The PDK used here is IHP SG13G2 with a modified .lib file: the timing, capacitance and power values were changed, while the .lef, .gds and wire RC files are unchanged. All results below are for the modified .lib, and differ from what the original PDK gives.

[config.mk]
export PLATFORM = ihp-sg13g2
export DESIGN_NAME = pc_sequencer
export DESIGN_NICKNAME = d
export VERILOG_FILES = /design/src/rtl/pc_sequencer.sv
export SDC_FILE = /design/constraint.sdc
export NUM_CORES = 1
export LEC_CHECK = 0
export ABC_AREA = 0
export BUFFER_PORTS_ARGS = -buffer_cell sg13g2_buf_1
export CAP_MARGIN = 20
export CORE_UTILIZATION = 60
export CTS_BUF_LIST = sg13g2_buf_16
export DETAILED_ROUTE_END_ITERATION = 7
export LIB_FILES = /design/modified/sg13g2_stdcell_typ_1p20V_25C.lib
export PLACE_DENSITY = 0.83
export SLEW_MARGIN = 0
export SYNTH_ARGS = -nofsm -noshare
export SYNTH_HDL_FRONTEND = slang
export SYNTH_SLANG_ARGS = --single-unit
[constraint.sdc]
create_clock -name clk -period 6.5 [get_ports clk]
set_input_delay 0.975 -clock clk [delete_from_list [all_inputs] [get_ports clk]]
set_output_delay 0.975 -clock clk [all_outputs]
set_load 0.02 [all_outputs]
[src/rtl/pc_sequencer.sv]
// rtl/pc_sequencer.sv - fetch-stage PC sequencer with return-address stack
module pc_sequencer #(
  parameter int                ADDR_W    = 32,
  parameter int                IDX_W     = 26,
  parameter logic [ADDR_W-1:0] RESET_PC  = '0,
  parameter int                RAS_DEPTH = 4
) (
  input  logic              clk,
  input  logic              reset_n,
  input  logic              en,
  input  logic [1:0]        sel,
  input  logic              br_taken,
  input  logic [15:0]       imm,
  input  logic [IDX_W-1:0]  index,
  input  logic [ADDR_W-1:0] rs_val,
  input  logic              jal,
  input  logic              ret,
  output logic [ADDR_W-1:0] pc,
  output logic [ADDR_W-1:0] pc_plus4,
  output logic              misalign,
  output logic              ras_empty,
  output logic              ras_full
);

  localparam int PTR_W = $clog2(RAS_DEPTH);

  logic [ADDR_W-1:0] ras_mem [RAS_DEPTH];
  logic [PTR_W-1:0]  wr_ptr;
  logic [PTR_W-1:0]  top_ptr;
  logic [PTR_W:0]    count;

  logic [ADDR_W-1:0] nxt_pc;
  logic [ADDR_W-1:0] br_target;
  logic [ADDR_W-1:0] jmp_target;
  logic [ADDR_W-1:0] jr_target;
  logic [ADDR_W-1:0] br_off;
  logic signed [17:0] br_off18;
  logic              use_rs;
  logic              do_push;
  logic              do_pop;

  assign pc_plus4  = pc + ADDR_W'(4);
  assign br_off18  = {imm, 2'b00};
  assign br_off    = ADDR_W'(br_off18);
  assign br_target = pc_plus4 + br_off;
  assign jr_target = {rs_val[ADDR_W-1:2], 2'b00};

  generate
    if (ADDR_W > IDX_W + 2) begin : g_jmp_upper
      assign jmp_target = {pc_plus4[ADDR_W-1:IDX_W+2], index, 2'b00};
    end else begin : g_jmp_flat
      assign jmp_target = {index, 2'b00};
    end
  endgenerate

  // wr_ptr is the next free slot; wrapping makes an overflowing push land on the oldest entry
  assign top_ptr   = wr_ptr - PTR_W'(1);
  assign ras_empty = (count == '0);
  assign ras_full  = (count == (PTR_W+1)'(RAS_DEPTH));

  always_comb begin
    nxt_pc = pc_plus4;
    use_rs = 1'b0;
    if (ret && !ras_empty) begin
      nxt_pc = ras_mem[top_ptr];
    end else if (ret) begin
      nxt_pc = jr_target;
      use_rs = 1'b1;
    end else begin
      case (sel)
        2'b00: nxt_pc = pc_plus4;
        2'b01: nxt_pc = br_taken ? br_target : pc_plus4;
        2'b10: nxt_pc = jmp_target;
        default: begin
          nxt_pc = jr_target;
          use_rs = 1'b1;
        end
      endcase
    end
  end

  assign do_push = en && jal && !ret && sel[1];
  assign do_pop  = en && ret && !ras_empty;

  always_ff @(posedge clk or negedge reset_n) begin
    if (!reset_n) begin
      pc       <= RESET_PC;
      misalign <= 1'b0;
      wr_ptr   <= '0;
      count    <= '0;
    end else if (en) begin
      pc <= nxt_pc;
      if (use_rs && (rs_val[1:0] != 2'b00)) begin
        misalign <= 1'b1;
      end
      if (do_push) begin
        wr_ptr <= wr_ptr + PTR_W'(1);
        if (!ras_full) begin
          count <= count + 1'b1;
        end
      end else if (do_pop) begin
        wr_ptr <= top_ptr;
        count  <= count - 1'b1;
      end
    end
  end

  always_ff @(posedge clk) begin
    if (reset_n && do_push) begin
      ras_mem[wr_ptr] <= pc_plus4;
    end
  end

endmodule
[ihp-sg13g2_excerpts/config.mk]
# From ihp-sg13g2/config.mk (excerpt)
# A value set with ?= is a default, which the design's own settings replace.
export DONT_USE_CELLS += \
sg13g2_lgcp_1 \
sg13g2_sighold \
sg13g2_slgcp_1 \
sg13g2_dfrbp_2
export MIN_ROUTING_LAYER    ?= Metal2
export MAX_ROUTING_LAYER    ?= Metal5
[ihp-sg13g2_excerpts/tech.lef]
# From ihp-sg13g2/lef/sg13g2_tech.lef (excerpt)
LAYER Metal2
  TYPE ROUTING ;
  DIRECTION VERTICAL ;
  PITCH 0.48 ;
  WIDTH 0.20 ;
END Metal2
LAYER Metal3
  TYPE ROUTING ;
  DIRECTION HORIZONTAL ;
  PITCH 0.42 ;
  WIDTH 0.20 ;
END Metal3
LAYER Metal4
  TYPE ROUTING ;
  DIRECTION VERTICAL ;
  PITCH 0.48 ;
  WIDTH 0.20 ;
END Metal4
LAYER Metal5
  TYPE ROUTING ;
  DIRECTION HORIZONTAL ;
  PITCH 0.42 ;
  WIDTH 0.20 ;
END Metal5
# From ihp-sg13g2/lef/sg13g2_stdcell.lef (excerpt)
SITE CoreSite
  CLASS CORE ;
  SIZE 0.48 BY 3.78 ;
END CoreSite
[ihp-sg13g2_excerpts/setRC.tcl]
# From ihp-sg13g2/setRC.tcl (excerpt)
# kohm/um and pF/um, for estimates until the routed wires are extracted.
set_layer_rc -layer Metal2 -resistance 2.53519E-03 -capacitance 1.69121E-04
set_layer_rc -layer Metal3 -resistance 1.54329E-03 -capacitance 1.82832E-04
set_layer_rc -layer Metal4 -resistance 6.31424E-04 -capacitance 1.66454E-04
set_layer_rc -layer Metal5 -resistance 6.84051E-04 -capacitance 8.57431E-05
set_wire_rc -signal -resistance 2.07259E-03 -capacitance 1.73072E-04
set_wire_rc -clock -resistance 2.48603E-03 -capacitance 1.44812E-04
[ihp-sg13g2_excerpts/modified/cells.lib]
/* modified .lib (not the original values) */
/* Excerpt of the modified library that the flow read. Cells: for some kinds of gate, the type with
   the most instances after synthesis of run 1. It also covers part of the worst setup path after
   synthesis of run 1. Delay tables are given for some arcs of that path, cut to the rows and
   columns near its slews and loads. Further tables are examples, with their first few index points
   only. Other cells, attributes and tables are omitted. */
/* /design/modified/sg13g2_stdcell_typ_1p20V_25C.lib (modified) */
library (sg13g2_stdcell_typ_1p20V_25C) {
  delay_model : table_lookup;
  capacitive_load_unit (1,pf);
  leakage_power_unit : "1pW";
  time_unit : "1ns";
  voltage_unit : "1V";
  nom_voltage : 1.2;
  power_lut_template (POWER_7x7ds1) {
    variable_1 : input_transition_time;
    variable_2 : total_output_net_capacitance;
  }
  lu_table_template (TIMING_DELAY_7x7ds1) {
    variable_1 : input_net_transition;
    variable_2 : total_output_net_capacitance;
  }
  power_lut_template (passive_POWER_7x1ds1) {
    variable_1 : input_transition_time;
  }
  cell (sg13g2_a21oi_1) {
    area : 9.072;
    cell_leakage_power : 293.061;
    pin (Y) {
      direction : "output";
      function : "!((A1*A2)+B1)";
      timing () {
        related_pin : "A1";
        timing_sense : negative_unate;
        timing_type : combinational;
        cell_fall (TIMING_DELAY_7x7ds1) {
          index_1 ("0.0186, 0.0966, 0.174, 0.3294");
          index_2 ("0.001, 0.0234");
          values ( \
            "0.049359, 0.167846", \
            "0.0857907, 0.220359", \
            "0.108583, 0.266545", \
            "0.140156, 0.33969" \
          );
        }
      }
    }
    pin (A1) {
      direction : "input";
      capacitance : 0.00241114;
      rise_capacitance : 0.00238874;
      fall_capacitance : 0.00243354;
    }
    pin (A2) {
      direction : "input";
      capacitance : 0.00243959;
      rise_capacitance : 0.00247666;
      fall_capacitance : 0.00240253;
    }
    pin (B1) {
      direction : "input";
      capacitance : 0.00230263;
      rise_capacitance : 0.00235904;
      fall_capacitance : 0.00224623;
    }
  }
  cell (sg13g2_and3_1) {
    area : 12.7008;
    cell_leakage_power : 186.261;
    pin (X) {
      direction : "output";
      function : "(A*B*C)";
    }
    pin (A) {
      direction : "input";
      capacitance : 0.00207929;
      rise_capacitance : 0.00207345;
      fall_capacitance : 0.00208512;
    }
    pin (B) {
      direction : "input";
      capacitance : 0.00206182;
      rise_capacitance : 0.00209635;
      fall_capacitance : 0.00202728;
    }
    pin (C) {
      direction : "input";
      capacitance : 0.00206843;
      rise_capacitance : 0.00211282;
      fall_capacitance : 0.00202405;
    }
  }
  cell (sg13g2_and4_1) {
    area : 14.5152;
    pin (X) {
      direction : "output";
      function : "(A*B*C*D)";
      timing () {
        related_pin : "D";
        timing_sense : positive_unate;
        timing_type : combinational;
        cell_rise (TIMING_DELAY_7x7ds1) {
          index_1 ("0.0186, 0.0966");
          index_2 ("0.001, 0.0234");
          values ( \
            "0.106148, 0.169111", \
            "0.12739, 0.190644" \
          );
        }
      }
    }
    pin (A) {
      direction : "input";
      capacitance : 0.00194321;
      rise_capacitance : 0.00193225;
      fall_capacitance : 0.00195417;
    }
    pin (B) {
      direction : "input";
      capacitance : 0.00204655;
      rise_capacitance : 0.00207481;
      fall_capacitance : 0.00201827;
    }
    pin (C) {
      direction : "input";
      capacitance : 0.00204278;
      rise_capacitance : 0.00207868;
      fall_capacitance : 0.00200688;
    }
    pin (D) {
      direction : "input";
      capacitance : 0.0020493;
      rise_capacitance : 0.00209294;
      fall_capacitance : 0.00200565;
    }
  }
  cell (sg13g2_buf_1) {
    area : 7.2576;
    cell_leakage_power : 263.658;
    pin (X) {
      direction : "output";
      function : "A";
    }
    pin (A) {
      direction : "input";
      capacitance : 0.00187861;
      rise_capacitance : 0.00190297;
      fall_capacitance : 0.00185426;
    }
  }
  cell (sg13g2_buf_2) {
    area : 9.072;
    pin (X) {
      direction : "output";
      function : "A";
      timing () {
        related_pin : "A";
        timing_sense : positive_unate;
        timing_type : combinational;
        cell_rise (TIMING_DELAY_7x7ds1) {
          index_1 ("0.0186, 0.0966");
          index_2 ("0.001, 0.0468");
          values ( \
            "0.0499008, 0.11232", \
            "0.0832225, 0.146603" \
          );
        }
      }
    }
    pin (A) {
      direction : "input";
      capacitance : 0.00217399;
      rise_capacitance : 0.00221029;
      fall_capacitance : 0.00213768;
    }
  }
  cell (sg13g2_dfrbpq_1) {
    area : 48.9888;
    cell_leakage_power : 673.881;
    pin (Q) {
      direction : "output";
      function : "IQ";
      timing () {
        related_pin : "CLK";
        timing_sense : non_unate;
        timing_type : rising_edge;
        cell_rise (TIMING_DELAY_7x7ds1) {
          index_1 ("0.0186, 0.0966");
          index_2 ("0.001, 0.0234, 0.039");
          values ( \
            "0.186011, 0.263652, 0.315198", \
            "0.230721, 0.309045, 0.360729" \
          );
        }
      }
    }
    pin (CLK) {
      direction : "input";
      capacitance : 0.00304665;
      rise_capacitance : 0.00326629;
      fall_capacitance : 0.0027904;
      internal_power () {
        rise_power (passive_POWER_7x1ds1) {
          index_1 ("0.0186, 0.0966, 0.174");
          values ( \
            "0.0127038, 0.0122596, 0.0122899" \
          );
        }
      }
    }
    pin (D) {
      direction : "input";
      capacitance : 0.00156158;
      rise_capacitance : 0.00155048;
      fall_capacitance : 0.00157269;
    }
    pin (RESET_B) {
      direction : "input";
      capacitance : 0.00559533;
      rise_capacitance : 0.00560625;
      fall_capacitance : 0.00558622;
    }
    ff (IQ,IQN) {
      clear : "RESET_B'";
      clocked_on : "CLK";
      next_state : "D";
    }
  }
  cell (sg13g2_inv_1) {
    area : 5.4432;
    cell_leakage_power : 90.7246;
    pin (Y) {
      direction : "output";
      function : "!(A)";
      timing () {
        related_pin : "A";
        timing_sense : negative_unate;
        timing_type : combinational;
        cell_rise (TIMING_DELAY_7x7ds1) {
          index_1 ("0.0186, 0.0966, 0.174");
          index_2 ("0.001, 0.0234");
          values ( \
            "0.0283793, 0.117158", \
            "0.0549701, 0.175783", \
            "0.0682538, 0.222221" \
          );
        }
      }
    }
    pin (A) {
      direction : "input";
      capacitance : 0.00232263;
      rise_capacitance : 0.00236455;
      fall_capacitance : 0.00228073;
    }
  }
  cell (sg13g2_mux4_1) {
    area : 38.1024;
    cell_leakage_power : 553.32;
    pin (X) {
      direction : "output";
      function : "(A0*(!S0*!S1))+(A1*(S0*!S1))+(A2*(!S0*S1))+(A3*(S0*S1))";
      timing () {
        related_pin : "A0";
        timing_sense : positive_unate;
        timing_type : combinational;
        cell_rise (TIMING_DELAY_7x7ds1) {
          index_1 ("0.0186, 0.0966");
          index_2 ("0.001, 0.0234");
          values ( \
            "0.107245, 0.169397", \
            "0.132948, 0.195205" \
          );
        }
      }
    }
    pin (A0) {
      direction : "input";
      capacitance : 0.00247634;
      rise_capacitance : 0.00251503;
      fall_capacitance : 0.00243764;
    }
    pin (A1) {
      direction : "input";
      capacitance : 0.00245617;
      rise_capacitance : 0.00249249;
      fall_capacitance : 0.00241986;
    }
    pin (A2) {
      direction : "input";
      capacitance : 0.00247513;
      rise_capacitance : 0.00251229;
      fall_capacitance : 0.00243798;
    }
    pin (A3) {
      direction : "input";
      capacitance : 0.0025301;
      rise_capacitance : 0.00256622;
      fall_capacitance : 0.00249398;
    }
    pin (S0) {
      direction : "input";
      capacitance : 0.00734141;
      rise_capacitance : 0.00874929;
      fall_capacitance : 0.00593354;
    }
    pin (S1) {
      direction : "input";
      capacitance : 0.00446606;
      rise_capacitance : 0.00451524;
      fall_capacitance : 0.00441689;
    }
  }
  cell (sg13g2_nand2_1) {
    area : 7.2576;
    cell_leakage_power : 136.493;
    pin (Y) {
      direction : "output";
      function : "!(A*B)";
      internal_power () {
        related_pin : "B";
        rise_power (POWER_7x7ds1) {
          index_1 ("0.0186, 0.0966");
          index_2 ("0.001, 0.0234, 0.039");
          values ( \
            "0.00245523, 0.00264093, 0.00260987", \
            "0.00226322, 0.00246959, 0.00247613" \
          );
        }
      }
    }
    pin (A) {
      direction : "input";
      capacitance : 0.00210673;
      rise_capacitance : 0.00213718;
      fall_capacitance : 0.00207628;
    }
    pin (B) {
      direction : "input";
      capacitance : 0.00217403;
      rise_capacitance : 0.0022601;
      fall_capacitance : 0.00208795;
    }
  }
  cell (sg13g2_nand3_1) {
    area : 9.072;
    pin (Y) {
      direction : "output";
      function : "!(A*B*C)";
      timing () {
        related_pin : "B";
        timing_sense : negative_unate;
        timing_type : combinational;
        cell_fall (TIMING_DELAY_7x7ds1) {
          index_1 ("0.0186, 0.0966, 0.174");
          index_2 ("0.001, 0.0234");
          values ( \
            "0.0677098, 0.239577", \
            "0.100712, 0.283293", \
            "0.122475, 0.323356" \
          );
        }
      }
    }
    pin (A) {
      direction : "input";
      capacitance : 0.00210223;
      rise_capacitance : 0.00212849;
      fall_capacitance : 0.00207597;
    }
    pin (B) {
      direction : "input";
      capacitance : 0.00219693;
      rise_capacitance : 0.00227388;
      fall_capacitance : 0.00211997;
    }
    pin (C) {
      direction : "input";
      capacitance : 0.00217479;
      rise_capacitance : 0.00226318;
      fall_capacitance : 0.00208641;
    }
  }
  cell (sg13g2_nand4_1) {
    area : 10.8864;
    pin (Y) {
      direction : "output";
      function : "!(A*B*C*D)";
      timing () {
        related_pin : "D";
        timing_sense : negative_unate;
        timing_type : combinational;
        cell_fall (TIMING_DELAY_7x7ds1) {
          index_1 ("0.0186, 0.0966");
          index_2 ("0.001, 0.0234");
          values ( \
            "0.105355, 0.33133", \
            "0.138168, 0.368281" \
          );
        }
      }
    }
    pin (A) {
      direction : "input";
      capacitance : 0.00209585;
      rise_capacitance : 0.0021188;
      fall_capacitance : 0.00207289;
    }
    pin (B) {
      direction : "input";
      capacitance : 0.00219755;
      rise_capacitance : 0.0022681;
      fall_capacitance : 0.00212699;
    }
    pin (C) {
      direction : "input";
      capacitance : 0.00221122;
      rise_capacitance : 0.00229105;
      fall_capacitance : 0.0021314;
    }
    pin (D) {
      direction : "input";
      capacitance : 0.00218952;
      rise_capacitance : 0.00227853;
      fall_capacitance : 0.00210052;
    }
  }
  cell (sg13g2_nor2_1) {
    area : 7.2576;
    cell_leakage_power : 186.578;
    pin (Y) {
      direction : "output";
      function : "!(A+B)";
    }
    pin (A) {
      direction : "input";
      capacitance : 0.00322312;
      rise_capacitance : 0.00319291;
      fall_capacitance : 0.00325333;
    }
    pin (B) {
      direction : "input";
      capacitance : 0.0030942;
      rise_capacitance : 0.00317234;
      fall_capacitance : 0.00301606;
    }
  }
  cell (sg13g2_nor4_2) {
    area : 21.7728;
    pin (Y) {
      direction : "output";
      function : "!(A+B+C+D)";
      timing () {
        related_pin : "C";
        timing_sense : negative_unate;
        timing_type : combinational;
        cell_rise (TIMING_DELAY_7x7ds1) {
          index_1 ("0.0966, 0.174");
          index_2 ("0.001, 0.0468");
          values ( \
            "0.114013, 0.388703", \
            "0.129769, 0.412748" \
          );
        }
      }
    }
    pin (A) {
      direction : "input";
      capacitance : 0.00610441;
      rise_capacitance : 0.00603389;
      fall_capacitance : 0.00617492;
    }
    pin (B) {
      direction : "input";
      capacitance : 0.00606019;
      rise_capacitance : 0.0060418;
      fall_capacitance : 0.00607857;
    }
    pin (C) {
      direction : "input";
      capacitance : 0.00601238;
      rise_capacitance : 0.00604216;
      fall_capacitance : 0.00598261;
    }
    pin (D) {
      direction : "input";
      capacitance : 0.00586601;
      rise_capacitance : 0.0060618;
      fall_capacitance : 0.00567022;
    }
  }
  cell (sg13g2_o21ai_1) {
    area : 9.072;
    cell_leakage_power : 176.03;
    pin (Y) {
      direction : "output";
      function : "!((A1+A2)*B1)";
      timing () {
        related_pin : "A1";
        timing_sense : negative_unate;
        timing_type : combinational;
        cell_fall (TIMING_DELAY_7x7ds1) {
          index_1 ("0.0186, 0.0966");
          index_2 ("0.001, 0.0234");
          values ( \
            "0.0505135, 0.154109", \
            "0.0798013, 0.192445" \
          );
        }
      }
      internal_power () {
        related_pin : "B1";
        rise_power (POWER_7x7ds1) {
          index_1 ("0.0186, 0.0966");
          index_2 ("0.001, 0.0234, 0.039");
          values ( \
            "0.00257195, 0.00335189, 0.00334031", \
            "0.00233903, 0.00299344, 0.00305262" \
          );
        }
      }
    }
    pin (A1) {
      direction : "input";
      capacitance : 0.00320297;
      rise_capacitance : 0.00329097;
      fall_capacitance : 0.00311497;
    }
    pin (A2) {
      direction : "input";
      capacitance : 0.00317357;
      rise_capacitance : 0.00335116;
      fall_capacitance : 0.00299598;
    }
    pin (B1) {
      direction : "input";
      capacitance : 0.00304915;
      rise_capacitance : 0.00313464;
      fall_capacitance : 0.00296366;
    }
  }
  cell (sg13g2_or4_1) {
    area : 14.5152;
    cell_leakage_power : 181.199;
    pin (X) {
      direction : "output";
      function : "(A+B+C+D)";
      timing () {
        related_pin : "A";
        timing_sense : positive_unate;
        timing_type : combinational;
        cell_rise (TIMING_DELAY_7x7ds1) {
          index_1 ("0.0186, 0.0966, 0.174");
          index_2 ("0.001, 0.0234");
          values ( \
            "0.0479605, 0.0974056", \
            "0.0785473, 0.127884", \
            "0.0996833, 0.149897" \
          );
        }
      }
    }
    pin (A) {
      direction : "input";
      capacitance : 0.0024067;
      rise_capacitance : 0.00241895;
      fall_capacitance : 0.00239445;
    }
    pin (B) {
      direction : "input";
      capacitance : 0.00232235;
      rise_capacitance : 0.00235499;
      fall_capacitance : 0.00228972;
    }
    pin (C) {
      direction : "input";
      capacitance : 0.00229188;
      rise_capacitance : 0.00233929;
      fall_capacitance : 0.00224448;
    }
    pin (D) {
      direction : "input";
      capacitance : 0.00221553;
      rise_capacitance : 0.00231251;
      fall_capacitance : 0.00211855;
    }
  }
  cell (sg13g2_tiehi) {
    area : 7.2576;
    cell_leakage_power : 117.874;
    pin (L_HI) {
      direction : "output";
      function : "1";
    }
  }
  cell (sg13g2_xnor2_1) {
    area : 14.5152;
    cell_leakage_power : 387.586;
    pin (Y) {
      direction : "output";
      function : "!(A^B)";
      timing () {
        related_pin : "A";
        timing_sense : non_unate;
        timing_type : combinational;
        cell_rise (TIMING_DELAY_7x7ds1) {
          index_1 ("0.0186, 0.0966, 0.174");
          index_2 ("0.001, 0.0234, 0.039");
          values ( \
            "0.0484125, 0.165909, 0.245949", \
            "0.0729246, 0.194539, 0.274902", \
            "0.088152, 0.219267, 0.300324" \
          );
        }
      }
    }
    pin (A) {
      direction : "input";
      capacitance : 0.00489096;
      rise_capacitance : 0.00491983;
      fall_capacitance : 0.00486208;
    }
    pin (B) {
      direction : "input";
      capacitance : 0.00442683;
      rise_capacitance : 0.00444536;
      fall_capacitance : 0.0044083;
    }
  }
}
(results with the modified .lib)
After elaboration in Yosys (flattened, before gate mapping)
Memory sizes are Yosys's and may differ from the RTL's.
Cells that the tools add are included.
- add/subtract/negate cells: 6
- multipliers: 0
- divide/modulo/power cells: 0
- $lt $le $gt $ge: 0
- equality and inequality tests: 4
- shift-type cells: 0
- mux-type cells: 14
- bitwise operators: 0
- reduce and logical (&&, ||, !) cells: 18
- operator list (operator ; number):
    32-bit 2-to-1 mux ; 3
    32-bit one-hot mux with 3 select lines ; 1
    32-bit by 3-bit adder with 32-bit output (second input constant) ; 1
    32-bit adder ; 1
    3-bit 2-to-1 mux ; 3
    1-bit logical AND ; 8
    1-bit 2-to-1 mux ; 5
    2-bit 2-to-1 mux ; 2
    2-bit AND reduction ; 2
    2-bit nonzero test ; 2
    3-bit by 1-bit adder with 3-bit output (second input constant) ; 1
    3-bit equality test (second input constant) ; 1
    3-bit zero test ; 1
    3-bit AND reduction ; 1
    3-bit OR reduction ; 1
    3-bit by 1-bit subtractor with 3-bit output (second input constant) ; 1
    2-bit by 1-bit adder with 2-bit output (second input constant) ; 1
    2-bit by 1-bit equality test with 1-bit output (second input constant) ; 1
    2-bit equality test (second input constant) ; 1
    1-bit zero test ; 2
    2-bit zero test ; 1
    2-bit != test (second input constant) ; 1
    2-bit by 1-bit subtractor with 2-bit output (second input constant) ; 1
- flip-flop bits (word level): 38
- latch bits: 0
- bits in writable memories: 128
- ROM bits: 0
- bits of input ports: 82
- word-level logic and storage cells: 47
- memories: 1
- memory list (memory ; depth ; bits a word ; rd ports ; clocked after Yosys merged registers in ; write ports ; line ; text):
    ras_mem ; 4 ; 32 ; 1 ; 0 ; 1 ; 27 ; logic [ADDR_W-1:0] ras_mem [RAS_DEPTH];

Depth between registers and ports, before layout
Gate-level depths: netlist of run 1.
- depth after elaboration: 7
- gate-level depth with buffers: 19
- gate-level depth less buffers: 14

Worst setup path before layout of run 1
Ideal clock, no wire load.
- path kind: input-to-reg
- start point: input imm[7]
- end point: register pc[18]
- library setup time: 0.175 ns
- data arrival time: 2.813 ns
- data required time: 6.325 ns
- path slack: 3.513 ns
- cell stages on the path: 16
- cell sequence: buf_2 > nand4_1 > o21ai_1 > a21oi_1 > o21ai_1 > nand3_1 > nand4_1 > buf_4 > o21ai_1 > nor4_2 > buf_4 > nand3_1 > nand2_1 > and4_1 > o21ai_1 > a221oi_1
- cells in the longest elaborated chain, start to end: 5
- ends and longest elaborated chain (what ; line ; text):
    from (decl) ; 13 ; input logic [15:0] imm,
    32-bit adder ; 45 ; assign br_target = pc_plus4 + br_off;
    32-bit 2-to-1 mux ; 72 ; 2'b01: nxt_pc = br_taken ? br_target : pc_plus4;
    32-bit one-hot mux with 3 select lines ; 70 ; case (sel)
    32-bit 2-to-1 mux ; 66 ; end else if (ret) begin
    32-bit 2-to-1 mux ; 64 ; if (ret && !ras_empty) begin
    to (signal assigned) ; 92 ; pc <= nxt_pc;
    to (decl) ; 18 ; output logic [ADDR_W-1:0] pc,
Every way passes these cells.
A chain may end at the register's enable or synchronous reset.

Worst setup path after layout of run 1
- start point: register pc[13]
- end point: output pc_plus4[31]
- cells in the longest elaborated chain, start to end: 1
- ends and longest elaborated chain (what ; line ; text):
    32-bit by 3-bit adder with 32-bit output ; 42 ; assign pc_plus4 = pc + ADDR_W'(4);
    to (decl) ; 19 ; output logic [ADDR_W-1:0] pc_plus4,
Every way passes these cells.

The excerpt's cells in the synthesized netlist of run 1
- cells by type (cell type ; number ; total area (um^2)):
    nand2_1 ; 170 ; 1233.8
    dfrbpq_1 ; 166 ; 8132.1
    o21ai_1 ; 155 ; 1406.2
    nor2_1 ; 141 ; 1023.3
    a21oi_1 ; 119 ; 1079.6
    buf_1 ; 112 ; 812.9
    inv_1 ; 61 ; 332.0
    nand3_1 ; 48 ; 435.5
    xnor2_1 ; 45 ; 653.2
    mux4_1 ; 32 ; 1219.3
    nand4_1 ; 30 ; 326.6
    and3_1 ; 19 ; 241.3
    buf_2 ; 16 ; 145.2
    and4_1 ; 12 ; 174.2
    or4_1 ; 5 ; 72.6
    nor4_2 ; 2 ; 43.5
    tiehi ; 1 ; 7.3
    types not in the excerpt (22) ; 216 ; 2780.6
    all cells ; 1350 ; 20119.0

Slew, load and delay along the worst setup path after synthesis of run 1
Ideal clock, no wire load.
- path kind: input-to-reg
- arrival at the input port: 0.9750 ns
- arc by arc (cell type ; arc ; edge in and out ; input transition (ns) ; load capacitance (pF) ; cell delay (ns)):
    buf_2 ; A->X ; rise->rise ; 0.0000 ; 0.0279 ; 0.0785
    nand4_1 ; D->Y ; rise->fall ; 0.0595 ; 0.0060 ; 0.1734
    o21ai_1 ; A2->Y ; fall->rise ; 0.1336 ; 0.0045 ; 0.1359
    a21oi_1 ; A1->Y ; rise->fall ; 0.1062 ; 0.0064 ; 0.1216
    o21ai_1 ; A1->Y ; fall->rise ; 0.0882 ; 0.0047 ; 0.1292
    nand3_1 ; B->Y ; rise->fall ; 0.0972 ; 0.0042 ; 0.1274
    nand4_1 ; B->Y ; fall->rise ; 0.0861 ; 0.0032 ; 0.0807
    buf_4 ; A->X ; rise->rise ; 0.0611 ; 0.0203 ; 0.0975
    o21ai_1 ; A1->Y ; rise->fall ; 0.0348 ; 0.0142 ; 0.1188
    nor4_2 ; C->Y ; fall->rise ; 0.1107 ; 0.0054 ; 0.1432
    buf_4 ; A->X ; rise->rise ; 0.1135 ; 0.0306 ; 0.1279
    nand3_1 ; C->Y ; rise->fall ; 0.0450 ; 0.0021 ; 0.0921
    nand2_1 ; B->Y ; fall->rise ; 0.0847 ; 0.0046 ; 0.0772
    and4_1 ; D->X ; rise->rise ; 0.0570 ; 0.0033 ; 0.1230
    o21ai_1 ; A1->Y ; rise->fall ; 0.0309 ; 0.0024 ; 0.0615
    a221oi_1 ; B2->Y ; fall->rise ; 0.0390 ; 0.0016 ; 0.1498
- data arrival time: 2.8127 ns
- data required time: 6.3253 ns
- path slack: 3.5126 ns

(results with the modified .lib)
==> impl_metrics.env, run 1 <==
export IMPL_status="complete, but fails checks"
export IMPL_violations="fanout limit"
export IMPL_powerDensity_nw_per_um2=233
export IMPL_grt_overflow=0
export IMPL_final_common_cell="buf_1"
export IMPL_critPathTopFamily="simple AND/OR/NAND/NOR gates"
export IMPL_cts_max_level=5
export IMPL_finClkSkew_ns=0.0200
export IMPL_period_share=0.572
export IMPL_die_w_um=218
export IMPL_grt_pass1_wl_um=77200
export IMPL_drv_fanout=1
export IMPL_path_class="register to output port"
export IMPL_dieHeight_um=218
export IMPL_fin_setup_tns_ns=0
export IMPL_n_fill_cell=1417
export IMPL_cp_slowest_cell="nand4_1"
export IMPL_rrSetupSlack_ns=3.01
export IMPL_avgRoutedWirePerCell_um=30.3
export IMPL_dieArea_um2=47600
export IMPL_synthCells=1350
export IMPL_clkSinkCount=166
export IMPL_antenna_cells=0
export IMPL_num_vias=11466
export IMPL_finalMaxSlewViolations=0
export IMPL_required_ns=5.52
export IMPL_grt_setup_unrepaired="false"
export IMPL_final_cell_mix="278 x buf_1, 170 x nand2_1, 166 x dfrbpq_1"
export IMPL_dp_hpwl_um=37200
export IMPL_post_cts_setup_buffers=0
export IMPL_grt_max_degree=17
export IMPL_rows=48
export IMPL_n_tap_cell=0
export IMPL_cp_arrival_ns=2.74
export IMPL_cts_clk_slew_worst_paths_ns=0.02
export IMPL_synth_cell_area_um2=20100
export IMPL_cap_violations=0
export IMPL_grt_usage=0.139
export IMPL_pin_count=149
export IMPL_vdd_drop_max_v=0.00289
export IMPL_numCtsBuffers=49
export IMPL_cp_end_kind="output port"
export IMPL_yosysSeqAreaShare=0.404
export IMPL_min_period_ns=3.72
export IMPL_critPathMaxFanout=6
export IMPL_synth_distinct_cells=39
export IMPL_max_stage_delay_ns=0.36
export IMPL_cp_cell_sequence="nand4_1, inv_1, nand2_2, nor4_1, nand4_1, nor2_2, and3_1, nand2_1, xor2_1, inv_1, buf_1"
export IMPL_antenna_found_initial=0
export IMPL_core_area_um2=33100
export IMPL_path_buf_inv=3
export IMPL_drtAntennaViolNets=0
export IMPL_setup_viol=0
export IMPL_layout_drive_gt1_share=0.0384
export IMPL_cts_tree="done"
export IMPL_drc_errors=0
export IMPL_hold_class="register to register"
export IMPL_place_gp_congestion=0.515
export IMPL_wirelength_um=50400
export IMPL_yosysTopAreaCellShare=0.404
export IMPL_cts_buffer_depth=3
export IMPL_postCtsResizedCells=0
export IMPL_postSynthRegisterBits=166
export IMPL_critPathLaunchType="register"
export IMPL_hold_violations=0
export IMPL_slew_headroom=0.743
export IMPL_syn_area_per_cell_um2=14.9
export IMPL_synth_top_area_cell="dfrbpq_1"
export IMPL_clock_latency_ns=0.24
export IMPL_ctsRootBufferMaster="buf_16"
export IMPL_drt_vias_per_instance=6.88
export IMPL_syn2layout_area_growth_pct=19.4
export IMPL_ys_warn_count=1
export IMPL_tightestPinTransition_ns=0.645
export IMPL_nNetsFinal=1744
export IMPL_place_port_buffers=148
export IMPL_start_util=0.608
export IMPL_fmax_ghz=0.269
export IMPL_drtIter0Drc=947
export IMPL_grt_pass1_vias=10913
export IMPL_yosys_top_cells_area="dfrbpq_1 40%, o21ai_1 7.0%, nand2_1 6.1%"
export IMPL_dr_pass1_iters=5
export IMPL_holdBufCountCts=0
export IMPL_p_leak_uw=1.45
export IMPL_power_uw=5600
-- power by group --
group | total, µW | internal [µW] | switching [µW]
Combinational | 1600 | 738 | 866
Clock | 1570 | 1170 | 395
Sequential | 2430 | 2240 | 186
-- synth_stat cells, drive strengths merged --
library cell and n:
or4 5, nand3b 5, tiehi 1, and4 12, nand2b 11, nand2 173, nor2 143, nor3 29
xnor2 45, inv 62, o21ai 155, nand4 30, a21oi 122, mux4 32, mux2 25, or2 5
nor4 14, nand3 48, or3 5, a221oi 25, a21o 14, and2 15, a22oi 22, buf 144
xor2 15, and3 19, dfrbpq 166, nor2b 8
-- area by class of cell --
type | count | area, µm² | area share
clock buffers | 49 | 2220 | 0.0925
clock inverters | 6 | 32.7 | 0.00136
inverters | 62 | 339 | 0.0141
multi-input cells | 977 | 10400 | 0.431
flip-flops and latches | 166 | 8130 | 0.338
tie cells | 128 | 929 | 0.0387
repair buffers | 278 | 2020 | 0.0840
-- layer usage --
metal / part of all wire / wire length, µm / up-vias / track usage
Metal1: - / - / 5359 / -
Metal2: 0.47 / 23700 / 5303 / 0.349
Metal3: 0.43 / 21700 / 787 / 0.214
Metal4: 0.096 / 4820 / 17 / 0.00750
Metal5: 0.0032 / 163 / - / 0
-- cells by family (layout without fill, tap and decap cells) --
family	count (synthesis)	count (layout)	share of synthesized area
flops	166	166	0.404
xor+xnor	60	60	0.0433
simple gates	522	522	0.224
compound gates	338	338	0.164
other cells	1	128	0.000361
mux	57	57	0.0831
buf+inv	206	395	0.0807
-- per-stage QoR --
step	utilization	cells	instance area, µm²	setup slack, ns	hold WS, ns
after detailed placement	0.658	1611	21800	2.83	0.325
after global routing	0.726	1666	24000	2.56	0.343
after floorplan	-	1477	21000	3.51	0.311
final	0.726	1666	24000	2.78	0.331
after global placement	0.658	1611	21800	2.89	0.322
after CTS	0.726	1666	24000	2.79	0.333
-- registers in the layout, summed over array words and instances (netlist names) --
register  flops
count         3
misalign      1
wr_ptr        2
ras_mem     128
pc           32
-- worst register-to-register path: stages, from the launching register on --
cell,delay (ns)
dfrbpq_1,0.36
nand4_1,0.39
buf_1,0.21
nor2_1,0.20
nor3_1,0.10
nor4_1,0.19
nand4_1,0.30
nand4_1,0.27
o21ai_1,0.20
nor4_2,0.25
buf_1,0.20
nand3_1,0.16
nand2_1,0.10
and4_1,0.13
o21ai_1,0.07
a221oi_1,0.18
-- final timing paths --
check	startpoint	endpoint	cells past startpoint
min in group asynchronous	reset_n	pc[0]	1
max	pc[13]	pc_plus4[31]	11
max reg2reg	pc[2]	pc[18]	15
max in group asynchronous	reset_n	pc[7]	5
min reg2reg	ras_mem[1][2]	ras_mem[1][2]	1
min	ras_mem[1][2]	ras_mem[1][2]	1
No activity file was read; power rests on OpenSTA's default activity.
==> run 2, diff against run 1 <==
- clock period: 6.5 -> 3.9 ns (I/O delays scaled with it)
(results with the modified .lib)
==> run 2 against run 1 <==
Against the previous run: the run still ends with fanout limit unresolved; critical path depth unchanged; first-iteration DRC count up 4.2%; combinational power up 70%; wire length up 2.8%; final cell count up 0.36%; sequential share of layout area down 0.066 points; utilization up 0.14 points; total power up 68%; register-to-register slack worse by 2.5 ns; largest power group unchanged; highest routed layer unchanged.
==> impl_metrics.env, run 2 (same netlist as run 1, synthesis figures left out) <==
export IMPL_dr_pass1_iters=5
export IMPL_pre_cts_ws_ns=0.564
export IMPL_r2r_worst_path_cells=15
export IMPL_n_fill_cell=1387
export IMPL_grt_overflow=0
export IMPL_grt_usage=0.143
export IMPL_regArea_um2=8130
export IMPL_grt_setup_unrepaired="false"
export IMPL_pin_count=149
export IMPL_tightestPinTransition_ns=0.507
export IMPL_whs_path_depth=1
export IMPL_drt_vias_per_instance=6.86
export IMPL_whs_ns=0.331
export IMPL_metal2_length_um=24600
export IMPL_holdBufCountCts=0
export IMPL_setup_viol=0
export IMPL_dieArea_um2=47600
export IMPL_drtIter0Drc=987
export IMPL_required_ns=3.31
export IMPL_min_period_ns=3.37
export IMPL_wl_metal3_um=22100
export IMPL_cp_arrival_ns=2.78
export IMPL_cp_end_kind="output port"
export IMPL_largest_register="ras_mem"
export IMPL_finClkSkew_ns=0.0165
export IMPL_fin_setup_tns_ns=0
export IMPL_n_tap_cell=0
export IMPL_critPathMaxFanout=8
export IMPL_hold_violations=0
export IMPL_finalMaxSlewViolations=0
export IMPL_violations="fanout limit"
export IMPL_avgRoutedWirePerCell_um=31.0
export IMPL_num_vias=11473
export IMPL_dp_hpwl_um=37000
export IMPL_max_stage_delay_ns=0.38
export IMPL_fmax_ghz=0.297
export IMPL_critPathLaunchType="register"
export IMPL_antenna_found_initial=0
export IMPL_syn2layout_area_growth_pct=19.7
export IMPL_p_leak_uw=1.46
export IMPL_postCtsResizedCells=0
export IMPL_period_share=0.864
export IMPL_cap_violations=0
export IMPL_layout_drive_gt1_share=0.0395
export IMPL_grt_pass1_vias=10950
export IMPL_die_w_um=218
export IMPL_powerDensity_nw_per_um2=390
export IMPL_grt_max_degree=17
export IMPL_wirelength_um=51800
export IMPL_clock_latency_ns=0.24
export IMPL_numCtsBuffers=49
export IMPL_hold_class="register to register"
export IMPL_drtAntennaViolNets=0
export IMPL_nNetsFinal=1750
export IMPL_post_route_util=0.728
export IMPL_post_cts_setup_buffers=0
export IMPL_final_cell_mix="282 x buf_1, 170 x nand2_1, 166 x dfrbpq_1"
export IMPL_slew_headroom=0.798
export IMPL_place_inst=1617
export IMPL_final_common_cell="buf_1"
export IMPL_cp_cell_sequence="nand4_1, inv_1, nand2_2, nor4_1, nand4_1, nor2_2, and3_1, nand2_1, xor2_1, inv_1, buf_1"
export IMPL_ctsRootBufferMaster="buf_16"
export IMPL_top_regs="ras_mem: 128 flops, pc: 32 flops, count: 3 flops"
export IMPL_rows=48
export IMPL_status="complete, but fails checks"
export IMPL_place_gp_congestion=0.515
export IMPL_cts_max_level=5
export IMPL_final_cells=1672
export IMPL_grt_pass1_wl_um=79500
export IMPL_multi_input_area_um2=10400
export IMPL_cts_tree="done"
export IMPL_core_area_um2=33100
export IMPL_drv_fanout=1
export IMPL_wl_metal4_um=5010
export IMPL_drc_errors=0
export IMPL_dieHeight_um=218
export IMPL_antenna_cells=0
export IMPL_clkSinkCount=166
export IMPL_start_util=0.608
export IMPL_path_class="register to output port"
export IMPL_cts_clk_slew_worst_paths_ns=0.02
export IMPL_cts_buffer_depth=3
export IMPL_place_port_buffers=148
export IMPL_cp_slowest_cell="nand4_1"
export IMPL_setup_slack_ns=0.531
export IMPL_vdd_drop_max_v=0.00872
export IMPL_largest_register_ffs=128
[run 2: changes by cell type in the layout (fill, tap and decap cells not counted), sizes merged]
cell	change
buf	+6
[run 2: worst paths after layout]
kind | from | endpoint | slack, ns
setup / recovery | pc[13] | pc_plus4[31] | 0.53
hold / removal | ras_mem[1][2] | ras_mem[1][2] | 0.33
setup reg to reg | pc[2] | pc[21] | 0.55
hold reg to reg | ras_mem[1][2] | ras_mem[1][2] | 0.33
max in group asynchronous | reset_n | count[0] | 2.71
min in group asynchronous | reset_n | pc[22] | 0.69
[run 2: report_power, final]
part           switching [µW]  internal [µW]
clock network             674           1960
registers                 308           3730
logic                    1480           1230
[run 2: worst max-delay path: cells and delay by family, from the launching register on]
family	cells	cell delay, ns
XOR/XNOR	1	0.29
flip-flops	1	0.30
AND/OR/NAND/NOR	7	1.44
buffers and inverters	3	0.49
[run 2: layout make-up]
type	instances	share of cell area
clock inverters	6	0.00136
flip-flops and latches	166	0.338
inverters	62	0.0141
multi-input cells	977	0.430
repair buffers	284	0.0858
clock buffers	49	0.0923
tie cells	128	0.0386
[run 2: stage by stage]
stage,instance area [µm²],total power [µW]
2_1_floorplan,21000,5950
3_3_place_gp,21800,6510
3_5_place_dp,21800,6600
4_1_cts,24100,9320
5_1_grt,24100,9700
6_report,24100,9390
[run 2: layer usage]
metal   vias to the layer above  share of wire  global-route usage
Metal5                        -        0.00093                   0
Metal1                     5363              -                   -
Metal2                     5379           0.48               0.366
Metal4                       16          0.097              0.0124
Metal3                      715           0.43               0.213
==> run 3, diff against run 2 <==
- CORE_ASPECT_RATIO: default -> 2
- CTS_BUF_LIST: sg13g2_buf_16 -> sg13g2_buf_2
(results with the modified .lib)
==> run 3 against run 2 <==
Against the previous run: the flow still finishes with violations (fanout limit); first-iteration DRC count up 20%; sequential cell count unchanged; non-clock buffer count down 1; worst setup slack worse by 0.22 ns; sequential share of layout area up 2.7 points; die area up 1.6%; count of clock-buffer cells in the layout unchanged; largest power group unchanged.
==> impl_metrics.env, run 3 (same netlist as run 1, synthesis figures left out) <==
export IMPL_critPathLaunchType="register"
export IMPL_final_common_cell="buf_1"
export IMPL_start_util=0.606
export IMPL_path_class="register to output port"
export IMPL_largest_register_ffs=128
export IMPL_drtAntennaViolNets=0
export IMPL_grt_overflow=0
export IMPL_grt_pass1_wl_um=76200
export IMPL_hold_class="register to register"
export IMPL_worstReg2RegStart="pc[4]"
export IMPL_grt_pass1_vias=10720
export IMPL_n_tap_cell=0
export IMPL_dr_pass1_iters=5
export IMPL_grt_max_degree=17
export IMPL_avgRoutedWirePerCell_um=30.2
export IMPL_metal2_length_um=23500
export IMPL_top_regs="ras_mem: 128 flops, pc: 32 flops, count: 3 flops"
export IMPL_nNetsFinal=1749
export IMPL_drtIter0Drc=1181
export IMPL_dieArea_um2=48400
export IMPL_rows=68
export IMPL_endpoint="pc_plus4[29]"
export IMPL_powerDensity_nw_per_um2=329
export IMPL_grt_usage=0.141
export IMPL_largest_register="ras_mem"
export IMPL_wirelength_um=50500
export IMPL_ctsRootBufferMaster="buf_2"
export IMPL_n_fill_cell=1746
export IMPL_post_cts_setup_buffers=0
export IMPL_fmax_ghz=0.279
export IMPL_num_vias=11389
export IMPL_hold_violations=0
export IMPL_wl_metal4_um=6480
export IMPL_postCtsResizedCells=0
export IMPL_cts_max_level=5
export IMPL_fin_setup_tns_ns=0
export IMPL_drv_fanout=1
export IMPL_rrSetupSlack_ns=0.58
export IMPL_setup_viol=0
export IMPL_tightestPinTransition_ns=0.821
export IMPL_r2r_worst_path_cells=14
export IMPL_cap_violations=0
export IMPL_drc_errors=0
export IMPL_required_ns=3.31
export IMPL_vdd_drop_max_v=0.00400
export IMPL_grt_setup_unrepaired="false"
export IMPL_final_cell_mix="283 x buf_1, 170 x nand2_1, 166 x dfrbpq_1"
export IMPL_pin_count=149
export IMPL_cp_end_kind="output port"
export IMPL_clkSinkCount=166
export IMPL_numCtsBuffers=49
export IMPL_wl_metal3_um=20400
export IMPL_crit_start="pc[4]"
export IMPL_worstReg2RegEnd="pc[30]"
export IMPL_period_share=0.919
export IMPL_syn2layout_area_growth_pct=10.8
export IMPL_antenna_cells=0
export IMPL_critPathMaxFanout=7
export IMPL_dieHeight_um=294
export IMPL_core_area_um2=33200
export IMPL_p_leak_uw=1.47
export IMPL_layout_drive_gt1_share=0.0383
export IMPL_holdBufCountCts=0
export IMPL_place_gp_congestion=0.549
export IMPL_finalMaxSlewViolations=0
export IMPL_slew_headroom=0.672
export IMPL_min_period_ns=3.59
export IMPL_hold_start="ras_mem[1][0]"
export IMPL_power_uw=7340
export IMPL_cp_arrival_ns=3.00
export IMPL_dp_hpwl_um=40200
export IMPL_status="complete, but fails checks"
export IMPL_place_port_buffers=148
export IMPL_finClkSkew_ns=0.0434
export IMPL_cts_tree="done"
export IMPL_drt_vias_per_instance=6.82
export IMPL_antenna_found_initial=0
export IMPL_die_w_um=164
export IMPL_clock_latency_ns=0.40
export IMPL_cts_buffer_depth=3
export IMPL_violations="fanout limit"
export IMPL_cts_clk_slew_worst_paths_ns=0.06
## run 3: layout make-up
type                    count  area [µm²]  area share
multi-input cells         977       10400       0.465
flip-flops and latches    166        8130       0.365
repair buffers            283        2050      0.0922
tie cells                 128         929      0.0417
clock buffers              49         445      0.0199
inverters                  62         339      0.0152
clock inverters             6        32.7     0.00147
## run 3: report_power, final
part | internal (µW) | switching, µW
Combinational | 1230 | 1380
Sequential | 3700 | 302
Clock | 276 | 441
## run 3: critical path, cell delays in order, from the launching register on
cell and delay (ns):
dfrbpq_1 0.25, buf_1 0.15, and4_1 0.21, and4_1 0.23, nand2_2 0.11, nor4_1 0.23, nand4_1 0.41, nor2_2 0.18
nand2_1 0.11, xnor2_1 0.27, inv_1 0.30, buf_1 0.15
## run 3: through the flow
stage / utilization / setup slack (ns) / hold slack [ns] / cells / area [µm²]
3_3_place_gp: 0.657 / 0.746 / 0.321 / 1616 / 21800
5_1_grt: 0.672 / 0.151 / 0.362 / 1671 / 22300
4_1_cts: 0.672 / 0.382 / 0.347 / 1671 / 22300
6_report: 0.672 / 0.315 / 0.341 / 1671 / 22300
2_1_floorplan: - / 1.30 / 0.311 / 1477 / 21000
3_5_place_dp: 0.657 / 0.590 / 0.326 / 1616 / 21800
## run 3: worst min-delay path by stage
stage,to,slack (ns),cells past startpoint
floorplan,ras_mem[1][0],0.31,1
global placement,ras_mem[1][1],0.32,1
detailed placement,ras_mem[1][0],0.33,1
CTS,ras_mem[1][0],0.35,1
global route,ras_mem[1][0],0.36,1
finish,ras_mem[1][0],0.34,1
## run 3: layer usage
metal,part of all wire,global-route usage
Metal2,0.47,0.364
Metal3,0.40,0.194
Metal4,0.13,0.0236
Metal5,0.0014,0
